`config.mk`:
```
export PLATFORM = asap7
export DESIGN_NAME = fetch_flat
export DESIGN_NICKNAME = d
export VERILOG_FILES = /design/src/rtl/fetch_if.sv /design/src/rtl/fetch.sv /design/src/flat_wrapper.sv
export SDC_FILE = /design/constraint.sdc
export NUM_CORES = 1
export LEC_CHECK = 0
export ABC_AREA = 1
export BUFFER_PORTS_ARGS = -buffer_cell BUFx2_ASAP7_75t_R
export CORE_UTILIZATION = 45
export CORNER = TC
export CTS_BUF_LIST = BUFx2_ASAP7_75t_R
export CTS_CLUSTER_SIZE = 16
export DETAILED_ROUTE_END_ITERATION = 12
export GPL_ROUTABILITY_DRIVEN = 1
export PLACE_DENSITY = 0.72
export RECOVER_POWER = 25
export SKIP_LAST_GASP = 1
export SLEW_MARGIN = 5
export SYNTH_ARGS = -nofsm -noshare
export SYNTH_HDL_FRONTEND = slang
export SYNTH_SLANG_ARGS = --single-unit
export TNS_END_PERCENT = 20
```
`constraint.sdc`:
```
# times in ps, capacitances in fF
create_clock -name clk -period 711 [get_ports clk]
set_input_delay 35.55 -clock clk [delete_from_list [all_inputs] [get_ports clk]]
set_output_delay 35.55 -clock clk [all_outputs]
set_load 10 [all_outputs]
```
`src/rtl/fetch_if.sv`:
```
`default_nettype none
// +----------------------------------------------------------------------------+
// | Module   : fetch_if                                                        |
// | Brief    : Instruction-memory req/ack bus between the IF stage and imem.    |
// | Revision : 1.0  initial release                                            |
// +----------------------------------------------------------------------------+
interface fetch_if;
    logic        ImemReq;
    logic [31:0] ImemAddr;
    logic        ImemAck;
    logic [31:0] ImemRdata;

    modport master (
        output ImemReq,
        output ImemAddr,
        input  ImemAck,
        input  ImemRdata
    );

    modport slave (
        input  ImemReq,
        input  ImemAddr,
        output ImemAck,
        output ImemRdata
    );
endinterface
`default_nettype wire

```
`src/rtl/fetch.sv`:
```
`default_nettype none
// +----------------------------------------------------------------------------+
// | Module   : fetch                                                           |
// | Brief    : MIPS IF stage: PC, single-outstanding imem fetch, redirects.     |
// | Revision : 1.0  initial release                                            |
// +----------------------------------------------------------------------------+
module fetch #(
    parameter logic [31:0] RESET_PC = 32'h0000_0000,
    parameter logic [31:0] NOP_WORD = 32'h0000_0000
) (
    input  wire logic        clk,
    input  wire logic        reset,
    input  wire logic        AnyStall,
    input  wire logic        Jump_ID,
    input  wire logic [25:0] JumpTgt_ID,
    input  wire logic        BrTaken_EX,
    input  wire logic [31:0] BrTgt_EX,
    fetch_if.master          imem,
    output logic      [31:0] FetchData_IF,
    output logic      [31:0] PcPlus4_IF,
    output logic             FetchValid_IF,
    output logic             FetchFlush_IF
);

    typedef enum logic [1:0] {
        S_REQ  = 2'd0,
        S_HAVE = 2'd1,
        S_DROP = 2'd2
    } state_t;

    state_t      state_q;
    logic [31:0] pc_q;
    logic [31:0] redir_pc_q;
    logic [31:0] buf_q;

    logic [31:0] br_tgt;
    logic [31:0] next_seq;
    logic        ack;
    logic        consume;

    assign br_tgt     = BrTgt_EX & ~32'h0000_0003;
    assign PcPlus4_IF = pc_q + 32'd4;
    assign next_seq   = Jump_ID ? {PcPlus4_IF[31:28], JumpTgt_ID, 2'b00} : PcPlus4_IF;

    assign imem.ImemReq  = ~reset & ((state_q == S_REQ) | (state_q == S_DROP));
    assign imem.ImemAddr = pc_q;
    // Ack only means anything while a request is actually being driven.
    assign ack           = imem.ImemReq & imem.ImemAck;

    assign FetchValid_IF = ~reset & ~BrTaken_EX &
                           (((state_q == S_REQ) & ack) | (state_q == S_HAVE));
    assign FetchData_IF  = !FetchValid_IF      ? NOP_WORD :
                           (state_q == S_HAVE) ? buf_q    : imem.ImemRdata;
    assign FetchFlush_IF = BrTaken_EX & ~reset;
    assign consume       = FetchValid_IF & ~AnyStall;

    always_ff @(posedge clk) begin
        if (reset) begin
            pc_q    <= RESET_PC;
            state_q <= S_REQ;
            buf_q   <= NOP_WORD;
        end else begin
            case (state_q)
                S_REQ: begin
                    if (BrTaken_EX && ack) begin
                        pc_q <= br_tgt;
                    end else if (BrTaken_EX) begin
                        redir_pc_q <= br_tgt;
                        state_q    <= S_DROP;
                    end else if (consume) begin
                        pc_q <= next_seq;
                    end else if (ack) begin
                        buf_q   <= imem.ImemRdata;
                        state_q <= S_HAVE;
                    end
                end
                S_HAVE: begin
                    if (BrTaken_EX) begin
                        pc_q    <= br_tgt;
                        state_q <= S_REQ;
                    end else if (consume) begin
                        pc_q    <= next_seq;
                        state_q <= S_REQ;
                    end
                end
                S_DROP: begin
                    // The stale request must complete before the redirect can issue.
                    if (BrTaken_EX) begin
                        redir_pc_q <= br_tgt;
                    end
                    if (ack) begin
                        pc_q    <= BrTaken_EX ? br_tgt : redir_pc_q;
                        state_q <= S_REQ;
                    end
                end
                default: begin
                    state_q <= S_REQ;
                end
            endcase
        end
    end

endmodule
`default_nettype wire

```
`src/flat_wrapper.sv`:
```
// flat-port wrapper written by rule: the top's interface ports become plain ports
module fetch_flat 
#(
    parameter logic [31:0] RESET_PC = 32'h0000_0000,
    parameter logic [31:0] NOP_WORD = 32'h0000_0000
)
  (clk, reset, AnyStall, Jump_ID, JumpTgt_ID, BrTaken_EX, BrTgt_EX, FetchData_IF, PcPlus4_IF, FetchValid_IF, FetchFlush_IF, imem_ImemReq, imem_ImemAddr, imem_ImemAck, imem_ImemRdata);
  fetch_if imem_i ();
  input  wire logic clk;
  input  wire logic reset;
  input  wire logic AnyStall;
  input  wire logic Jump_ID;
  input  wire logic [25:0] JumpTgt_ID;
  input  wire logic BrTaken_EX;
  input  wire logic [31:0] BrTgt_EX;
  output logic      [31:0] FetchData_IF;
  output logic      [31:0] PcPlus4_IF;
  output logic FetchValid_IF;
  output logic FetchFlush_IF;
  output wire logic [$bits(imem_i.ImemReq)-1:0] imem_ImemReq;
  output wire logic [$bits(imem_i.ImemAddr)-1:0] imem_ImemAddr;
  input wire logic [$bits(imem_i.ImemAck)-1:0] imem_ImemAck;
  input wire logic [$bits(imem_i.ImemRdata)-1:0] imem_ImemRdata;
  assign imem_ImemReq = imem_i.ImemReq;
  assign imem_ImemAddr = imem_i.ImemAddr;
  assign imem_i.ImemAck = imem_ImemAck;
  assign imem_i.ImemRdata = imem_ImemRdata;
  fetch #(.RESET_PC(RESET_PC), .NOP_WORD(NOP_WORD)) u_core (.clk(clk), .reset(reset), .AnyStall(AnyStall), .Jump_ID(Jump_ID), .JumpTgt_ID(JumpTgt_ID), .BrTaken_EX(BrTaken_EX), .BrTgt_EX(BrTgt_EX), .imem(imem_i), .FetchData_IF(FetchData_IF), .PcPlus4_IF(PcPlus4_IF), .FetchValid_IF(FetchValid_IF), .FetchFlush_IF(FetchFlush_IF));
endmodule
```
==> summary.md, run 1 <==
| Metric | Value |
|---|---|
| Setup ws final | `239 ps` |
| Final nets | `1219` |
| Hold EP | `u_core.buf_q[30]` |
| RSZ-0062 raised after global routing | `false` |
| Synth Flop Type | `DFFHQNx1` |
| Slew HR | `0.284` |
| Area Growth Syn to Fin | `17.5%` |
| Post-route cell area | `119 sq um` |
| Reg2reg setup slack | `246 ps` |
| CP cell instances | `NOR2x1 > NAND2x1 > NOR2x1 > NAND2x1 > OR3x1 > AND2x2 > OR2x2 > BUFx2` |
| H-tree lvl count | `3` |
| Cells after Synth | `912` |
| Vias per cell | `6.51` |
| CTS tree | `done` |
| Pwr/cell area | `3760 mW/mm^2` |
| Remaining Overflow, GRT | `0` |
| Crit path kind | `register to output port` |
| Flop pwr share | `0.447` |
| Commonest non-fill, non-tap cell in the layout | `BUFx2` |
| Drt pass-1 iters | `4` |
| Netlist cell types | `32` |
| Register area share after synthesis | `0.281` |
| Reg2Reg Launch Point | `u_core.state_q[0]` |
| Signal arrival time at the worst endpoint | `437 ps` |
| Worst-path clk slew | `50 ps` |
| RR Endpoint | `u_core.imem.ImemAddr[19]` |
| ANT nets after route | `0` |
| WL final | `2330 um` |
| WHS | `8.86 ps` |
| Synth Register Bits | `98` |
| Worst Path Required | `675 ps` |
| Clk root buf | `BUFx2` |
| Cells after DPL | `1166` |
| Row count | `55` |
| Setup violators final | `0` |
| Wire length per cell | `1.89 um` |
| Max stage delay on crit path | `86 ps` |
| Sw Share | `0.402` |
| Status | `complete, no violations` |
| Hold Path Depth | `4` |
| CTS Buffer Depth | `2` |
| CP Launch Type | `register` |
| Max Cap Violations | `0` |
| Final Critical Period | `472 ps` |
| Setup TNS Final | `0 ps` |
| TritonCTS Buffers | `9` |
| First-pass GRT wire length | `3610 um` |
| Sinks on Clock Net | `98` |
| Crit end category | `output port` |
| Final hold violation count | `0` |
| Post-route DRC violation count | `0` |
| Leak | `104 nW` |
| Clock network power share | `0.162` |
| Worst Tran Pin Value | `229 ps` |
| Synthesized Nets | `1008` |
| Later-pin clock latency in the skew report | `74 ps` |
| Max Fanout on Critical Path | `6` |
| Number of DRC markers in iteration 0 | `210` |
| Largest net degree at the start of global routing | `67` |
| Place WS | `246 ps` |
| Die height | `17.0 um` |
| Internal | `268 uW` |
| Total track usage | `0.0974` |
| Combinational share of power | `0.391` |
| Fmax | `2120 MHz` |
| Share of layout cells above drive strength 1 | `0.386` |
| PortBufs | `192` |
| Die area | `290 sq um` |
| Commonest non-fill, non-tap cells in the layout | `257 x BUFx2, 165 x INVx1, 100 x NAND2x1` |
| Vias in the first global route | `7527` |
| Slew Limit Fails | `0` |
| R2R cell count | `9` |
| Finished Layout Cells | `1236` |
| Avg Synthesized Cell Area | `0.111 sq um` |
| Fill cells | `1265` |
| DP HPWL | `1770 um` |
| Hold WC Path Type | `primary input to register` |
| Layout Utilization | `0.537` |
| Asr flop ratio synth | `0` |
| Synth Cell Area | `102 sq um` |
| Vias | `8052` |
| Design Power | `448 uW` |
| GP Congestion | `0.558` |
| Die Wd | `17.0 um` |
| DP Area | `115 sq um` |
| Fin Clk Skew | `9.50 ps` |
| Max VDD drop | `0.000994 V` |
| CTS resizes | `0` |
| I/O pin total | `195` |
| Yosys warns | `1` |
| Net Switching | `180 uW` |
| Starting Density | `0.457` |
| # diodes | `0` |
| Final period util | `0.664` |
| Core ar. | `222 sq um` |
| Hold Startpoint | `imem_ImemRdata[30]` |
| Slowest CP cell | `DFFHQNx1` |
==> sequential cells by signal (all words and copies together), names as in the netlist <==
register and count:
u_core.buf_q 32, u_core.imem.ImemAddr 32, u_core.state_q 2, u_core.redir_pc_q 32
==> worst max-delay path by stage <==
stage | from | end | slack (ps) | depth (start not counted)
final | u_core.imem.ImemAddr[2] | PcPlus4_IF[31] | 239 | 8
after global routing | u_core.imem.ImemAddr[2] | PcPlus4_IF[31] | 219 | 8
after CTS | u_core.imem.ImemAddr[2] | PcPlus4_IF[31] | 246 | 8
after detailed placement | reset | u_core.imem.ImemAddr[28] | 246 | 9
after global placement | reset | u_core.imem.ImemAddr[17] | 249 | 8
after floorplan | u_core.imem.ImemAddr[2] | PcPlus4_IF[31] | 333 | 7
==> power groups by stage <==
| stage | registers, mW | logic (mW) | clock network [mW] |
|---|---|---|---|
| floorplan | 0.206 | 0.143 | 0 |
| global placement | 0.208 | 0.170 | 0 |
| detailed placement | 0.208 | 0.170 | 0 |
| CTS | 0.201 | 0.176 | 0.0741 |
| global route | 0.201 | 0.182 | 0.0787 |
| finish | 0.200 | 0.175 | 0.0726 |
==> worst max-delay path, delay by kind of cell (launching register included) <==
family | cells | cell delay, ps
simple gates | 7 | 236
buf+inv | 1 | 37
flops | 1 | 86
==> routing by layer <==
metal / GRT usage / vias up / wire (um)
M1: - / 3310 / -
M2: 0.229 / 4187 / 917
M3: 0.186 / 410 / 1080
M4: 0.0221 / 143 / 195
M5: 0.0400 / 2 / 143
M6: 0 / 0 / 0
M7: 0 / - / 0
==> layout make-up <==
cell class	count	area [sq um]	area share
inverter	170	7.58	0.0635
clock inverter	5	0.394	0.00330
multi-input combinational	591	60.4	0.506
tap	110	3.21	0.0269
sequential	98	28.6	0.239
timing repair buffer	253	18.5	0.155
clock buffer	9	0.656	0.00550
==> cells in the mapped netlist (all sizes together) (8+ instances only) <==
master	instances	area, sq um
OAI21	40	4.67
AO21	89	7.79
NOR2	90	8.28
BUF	53	4.64
NAND3	10	1.74
OAI22	8	1.17
OA211	33	3.85
DFFHQN	98	28.6
XOR2	17	2.73
NAND2	103	9.24
OA21	14	1.43
AO22	26	3.41
AND3	10	0.875
AND2	88	7.70
AOI21	45	5.25
INV	170	7.76
==> repair_timing <==
item / 4_1_cts / 5_1_grt
hold buffers: 52 / 4
setup buffers: 0 / 0
endpoints found under the hold margin: 50 / 4
==> kinds of logic after synthesis <==
| group | count (synthesis) | synth area share |
|---|---|---|
| buffers and inverters | 223 | 0.122 |
| xor gates and xnor gates | 17 | 0.0268 |
| DFF | 98 | 0.281 |
| and+or+nand+nor | 308 | 0.281 |
| AOI/OAI and AO/OA | 266 | 0.289 |
No activity file was read; power rests on OpenSTA's default activity.
==> inputs of run 2 (changes only) <==
Settings changed: PLACE_DENSITY 0.72 to 0.75.
Clock period 711 ps to 418 ps, I/O delays scaled along.
==> run 2 against run 1 <==
Against the previous run: largest cell class unchanged; hold slack lost 3.4 ps; first-iteration DRC count grew 18%; power grew 80%; die area is the same; sequential cell count is the same; critical path type unchanged; clock skew grew 0.99 ps; critical path depth shrank 1; sequential power grew 70%; utilization grew 4.3 points; critical endpoint is now FetchData_IF[4].
==> summary.md, run 2 (synthesis results as in run 1) <==
| Metric | Value |
|---|---|
| Status | `complete, no violations` |
| Setup ws final | `9.54 ps` |
| Top sig layer | `M5` |
| Worst Path Required | `397 ps` |
| Worst Tran Pin Value | `157 ps` |
| Row count | `55` |
| Multi-input gate area | `60.6 sq um` |
| Final Critical Period | `408 ps` |
| Setup violators final | `0` |
| ANT nets after route | `0` |
| Clk root buf | `BUFx2` |
| CP Launch Type | `register` |
| H-tree lvl count | `3` |
| Worst-path clk slew | `60 ps` |
| Largest net degree at the start of global routing | `67` |
| Later-pin clock latency in the skew report | `77 ps` |
| Crit end category | `output port` |
| Number of DRC markers in iteration 0 | `247` |
| Crit path kind | `register to output port` |
| Fin Clk Skew | `10.5 ps` |
| WL final | `2480 um` |
| Vias | `8688` |
| Vias in the first global route | `8302` |
| Die area | `290 sq um` |
| Final period util | `0.977` |
| Signal arrival time at the worst endpoint | `388 ps` |
| PortBufs | `192` |
| Total track usage | `0.105` |
| Drt pass-1 iters | `4` |
| Die Wd | `17.0 um` |
| Area Growth Syn to Fin | `27.0%` |
| WL M2 | `916 um` |
| Commonest non-fill, non-tap cell in the layout | `BUFx2` |
| Starting Density | `0.457` |
| GP Congestion | `0.585` |
| Vias per cell | `6.42` |
| Hold WC Path Type | `primary input to register` |
| Pwr/cell area | `6250 mW/mm^2` |
| Post-route DRC violation count | `0` |
| # diodes | `0` |
| Final nets | `1334` |
| Sinks on Clock Net | `98` |
| Max VDD drop | `0.00201 V` |
| Register Area | `28.6 sq um` |
| Final hold violation count | `0` |
| I/O pin total | `195` |
| Max Fanout on Critical Path | `66` |
| Wire length on M4 | `249 um` |
| Commonest non-fill, non-tap cells in the layout | `363 x BUFx2, 163 x INVx1, 100 x NAND2x1` |
| Place WS | `46.0 ps` |
| Share of layout cells above drive strength 1 | `0.448` |
| First-pass GRT wire length | `3930 um` |
| DP HPWL | `1830 um` |
| Fmax | `2450 MHz` |
| Die height | `17.0 um` |
| Wire length per cell | `1.83 um` |
| Routed M3 length | `1200 um` |
| CTS Buffer Depth | `2` |
| Remaining Overflow, GRT | `0` |
| Core ar. | `222 sq um` |
| Fill cells | `1188` |
| Slew Limit Fails | `0` |
| TritonCTS Buffers | `9` |
| Slew HR | `0.510` |
| Reg2reg setup slack | `36 ps` |
| Leak | `113 nW` |
| CTS tree | `done` |
| Setup TNS Final | `0 ps` |
| Max Cap Violations | `0` |
| RSZ-0062 raised after global routing | `true` |
[run 2: power by group]
part           switching [mW]  internal [mW]
Clock                   0.111         0.0339
Combinational           0.195          0.125
Sequential             0.0211          0.319
[run 2: per-stage QoR]
| step | instances | hold WS, ps | area (sq um) | total power [mW] | utilization |
|---|---|---|---|---|---|
| 6_report | 1353 | 5.42 | 129 | 0.806 | 0.581 |
| 5_1_grt | 1353 | 0.189 | 129 | 0.831 | 0.581 |
| 4_1_cts | 1345 | 2.35 | 129 | 0.807 | 0.579 |
| 3_5_place_dp | 1175 | 49.3 | 115 | 0.645 | 0.520 |
| 3_3_place_gp | 1175 | 48.6 | 115 | 0.643 | 0.520 |
| 2_1_floorplan | 912 | 29.1 | 102 | 0.593 | - |
[run 2: metal layers]
| layer | global-route usage | vias to the layer above |
|---|---|---|
| M5 | 0.0308 | 0 |
| M7 | 0 | - |
| M2 | 0.236 | 4488 |
| M6 | 0 | 0 |
| M1 | - | 3542 |
| M4 | 0.0299 | 147 |
| M3 | 0.213 | 511 |
[run 2: worst paths after layout]
kind	start	end	cells after the start
hold reg to reg	u_core.redir_pc_q[0]	u_core.imem.ImemAddr[0]	1
setup reg to reg	u_core.state_q[0]	u_core.imem.ImemAddr[24]	10
hold / removal	Jump_ID	u_core.imem.ImemAddr[6]	5
setup / recovery	u_core.state_q[1]	FetchData_IF[4]	7
[run 2: critical path, cell delays in order, from the launching register on]
cell	delay (ps)
DFFHQNx1	93
INVx3	25
NOR2x2	17
BUFx6f	44
NOR2x1	25
AO21x1	26
AND2x2	20
BUFx2	35
[run 2: repair_timing]
action | in CTS | in global routing
setup buffers | 2 | 1
cloned | 0 | 0
gates resized for setup | 1 | 1
endpoints found under the hold margin | 95 | 7
setup endpoints to repair | 3 | 9
hold buffers | 152 | 7
[run 2: final cells by class]
| cell class | count | area share |
|---|---|---|
| inverter | 170 | 0.0593 |
| clock buffer | 9 | 0.00509 |
| clock inverter | 7 | 0.00904 |
| tap | 110 | 0.0249 |
| sequential | 98 | 0.222 |
| timing repair buffer | 368 | 0.210 |
| multi-input combinational | 591 | 0.469 |
==> inputs of run 3 (changes only) <==
--- a/config.mk
+++ b/config.mk
@@ -15,4 +15,4 @@
 export GPL_ROUTABILITY_DRIVEN = 1
+export HOLD_SLACK_MARGIN = 6.0
 export PLACE_DENSITY = 0.75
-export RECOVER_POWER = 25
 export SKIP_LAST_GASP = 1
--- a/constraint.sdc
+++ b/constraint.sdc
@@ -4,2 +4,2 @@
 set_output_delay 20.9 -clock clk [all_outputs]
-set_load 10 [all_outputs]
+set_load 2 [all_outputs]
==> run 3 against run 2 <==
Against the previous run: power shrank 8.0%; global-route usage grew 0.15 points; via count grew 0.60%; clock-buffer cell count is the same; clock power shrank 5%; critical path depth grew 1; clock skew shrank 1.4 ps; die area is the same; sequential cell count is the same.
==> summary.md, run 3 (synthesis results as in run 1) <==
| Metric | Value |
|---|---|
| DP HPWL | `1820 um` |
| DP Area | `115 sq um` |
| Max Fanout on Critical Path | `4` |
| Cells after DPL | `1174` |
| Signal arrival time at the worst endpoint | `379 ps` |
| Final Critical Period | `400 ps` |
| Setup TNS Final | `0 ps` |
| Wire length on M4 | `242 um` |
| WHS | `10.8 ps` |
| Hold Path Depth | `5` |
| Area Growth Syn to Fin | `27.9%` |
| Final nets | `1348` |
| Die height | `17.0 um` |
| Row count | `55` |
| Top sig layer | `M5` |
| Clk root buf | `BUFx2` |
| Vias per cell | `6.39` |
| Hold EP | `u_core.buf_q[31]` |
| Hold Startpoint | `imem_ImemRdata[31]` |
| Starting Density | `0.457` |
| Drt pass-1 iters | `4` |
| Slowest CP cell | `DFFHQNx1` |
| Max stage delay on crit path | `78 ps` |
| Layout Utilization | `0.585` |
| Number of DRC markers in iteration 0 | `172` |
| Fill cells | `1191` |
| ANT nets after route | `0` |
| Post-route DRC violation count | `0` |
| Net Switching | `263 uW` |
| H-tree lvl count | `3` |
| Fin Clk Skew | `9.13 ps` |
| Place WS | `46.5 ps` |
| Finished Layout Cells | `1367` |
| Crit end category | `output port` |
| Internal | `478 uW` |
| Commonest non-fill, non-tap cell in the layout | `BUFx2` |
| Routed M3 length | `1220 um` |
| Final period util | `0.956` |
| Die area | `290 sq um` |
| Final hold violation count | `0` |
| Pwr/cell area | `5710 mW/mm^2` |
| Largest net degree at the start of global routing | `67` |
| Vias in the first global route | `8364` |
| Hold WC Path Type | `primary input to register` |
| Top delay family on crit path | `simple AND/OR/NAND/NOR gates` |
| Max Cap Violations | `0` |
| Slew HR | `0.500` |
| RR Endpoint | `u_core.imem.ImemAddr[5]` |
| Total track usage | `0.106` |
| Reg2reg setup slack | `40 ps` |
| I/O pin total | `195` |
| CP Buf/Inv Count | `1` |
| Reg2Reg Launch Point | `u_core.state_q[0]` |
| Commonest non-fill, non-tap cells in the layout | `376 x BUFx2, 156 x INVx1, 99 x NAND2x1` |
| Worst Tran Pin Value | `160 ps` |
| CP cell instances | `NOR2x2 > NAND2x1 > NOR2x1 > NAND2x1 > OR2x2 > OAI21x1 > AND2x2 > BUFx2` |
| Sinks on Clock Net | `98` |
| GP Congestion | `0.579` |
| Remaining Overflow, GRT | `0` |
| First-pass GRT wire length | `3980 um` |
| Setup ws final | `18.3 ps` |
| Wire length per cell | `1.83 um` |
| RSZ-0062 raised after global routing | `false` |
| Crit path kind | `register to output port` |
| WL M2 | `919 um` |
| Sw Share | `0.355` |
| TritonCTS Buffers | `9` |
| CTS Buffer Depth | `2` |
| Share of layout cells above drive strength 1 | `0.461` |
| Flop pwr share | `0.460` |
| Slew Limit Fails | `0` |
| # diodes | `0` |
| CTS tree | `done` |
| Max VDD drop | `0.00269 V` |
| Design Power | `741 uW` |
| Clock network power share | `0.186` |
| Combinational share of power | `0.355` |
| Worst-path clk slew | `52 ps` |
| Leak | `115 nW` |
| Core ar. | `222 sq um` |
| Later-pin clock latency in the skew report | `75 ps` |
| Crit-path most repeated cell | `NAND2x1` |
| Setup violators final | `0` |
| PortBufs | `192` |
| R2R cell count | `10` |
| Post-route cell area | `130 sq um` |
| Vias | `8740` |
| Fmax | `2500 MHz` |
| Die Wd | `17.0 um` |
| Status | `complete, no violations` |
| CP Launch Type | `register` |
| Worst Path Required | `397 ps` |
| WL final | `2500 um` |
## run 3: tightest hold or removal path: cells and delay by family
family	cells	cell delay [ps]
AO/OA/AOI/OAI	1	32
buffers and inverters	3	43
AND/OR/NAND/NOR	1	9
## run 3: repair_timing
item	in CTS	in global routing
setup buffers	0	2
hold endpoints to repair	94	5
setup endpoints to repair	0	4
resized for setup	0	1
hold buffers	170	5
## run 3: worst max path at each step
| stage | endpoint | cells after the start | slack [ps] | start |
|---|---|---|---|---|
| after floorplan | u_core.imem.ImemAddr[4] | 10 | 115 | u_core.state_q[0] |
| after global placement | u_core.imem.ImemAddr[10] | 10 | 48 | reset |
| after detailed placement | u_core.imem.ImemAddr[7] | 10 | 47 | reset |
| after CTS | PcPlus4_IF[29] | 8 | 2 | u_core.imem.ImemAddr[2] |
| after global routing | PcPlus4_IF[29] | 8 | 3 | u_core.imem.ImemAddr[3] |
| final | PcPlus4_IF[29] | 8 | 18 | u_core.imem.ImemAddr[3] |
## run 3: layout make-up
class                           instances  area (sq um)  area share
Clock buffer                            9         0.656     0.00505
Clock inverter                          7         0.875     0.00674
Inverter                              170          7.76      0.0597
Multi-Input combinational cell        591          60.6       0.467
Sequential cell                        98          28.6       0.220
Tap cell                              110          3.21      0.0247
Timing Repair Buffer                  382          28.2       0.217
## run 3: metal layers
| layer | up-vias | global-route usage |
|---|---|---|
| M1 | 3570 | - |
| M2 | 4523 | 0.237 |
| M3 | 506 | 0.219 |
| M4 | 141 | 0.0300 |
| M5 | 0 | 0.0314 |
| M6 | 0 | 0 |
| M7 | - | 0 |
## run 3: power groups by stage
| stage | Clock (mW) | Sequential [mW] | Combinational, mW |
|---|---|---|---|
| finish | 0.138 | 0.341 | 0.263 |
| global route | 0.146 | 0.343 | 0.276 |
| CTS | 0.140 | 0.341 | 0.260 |
| detailed placement | 0 | 0.354 | 0.230 |
| global placement | 0 | 0.354 | 0.228 |
| floorplan | 0 | 0.349 | 0.183 |
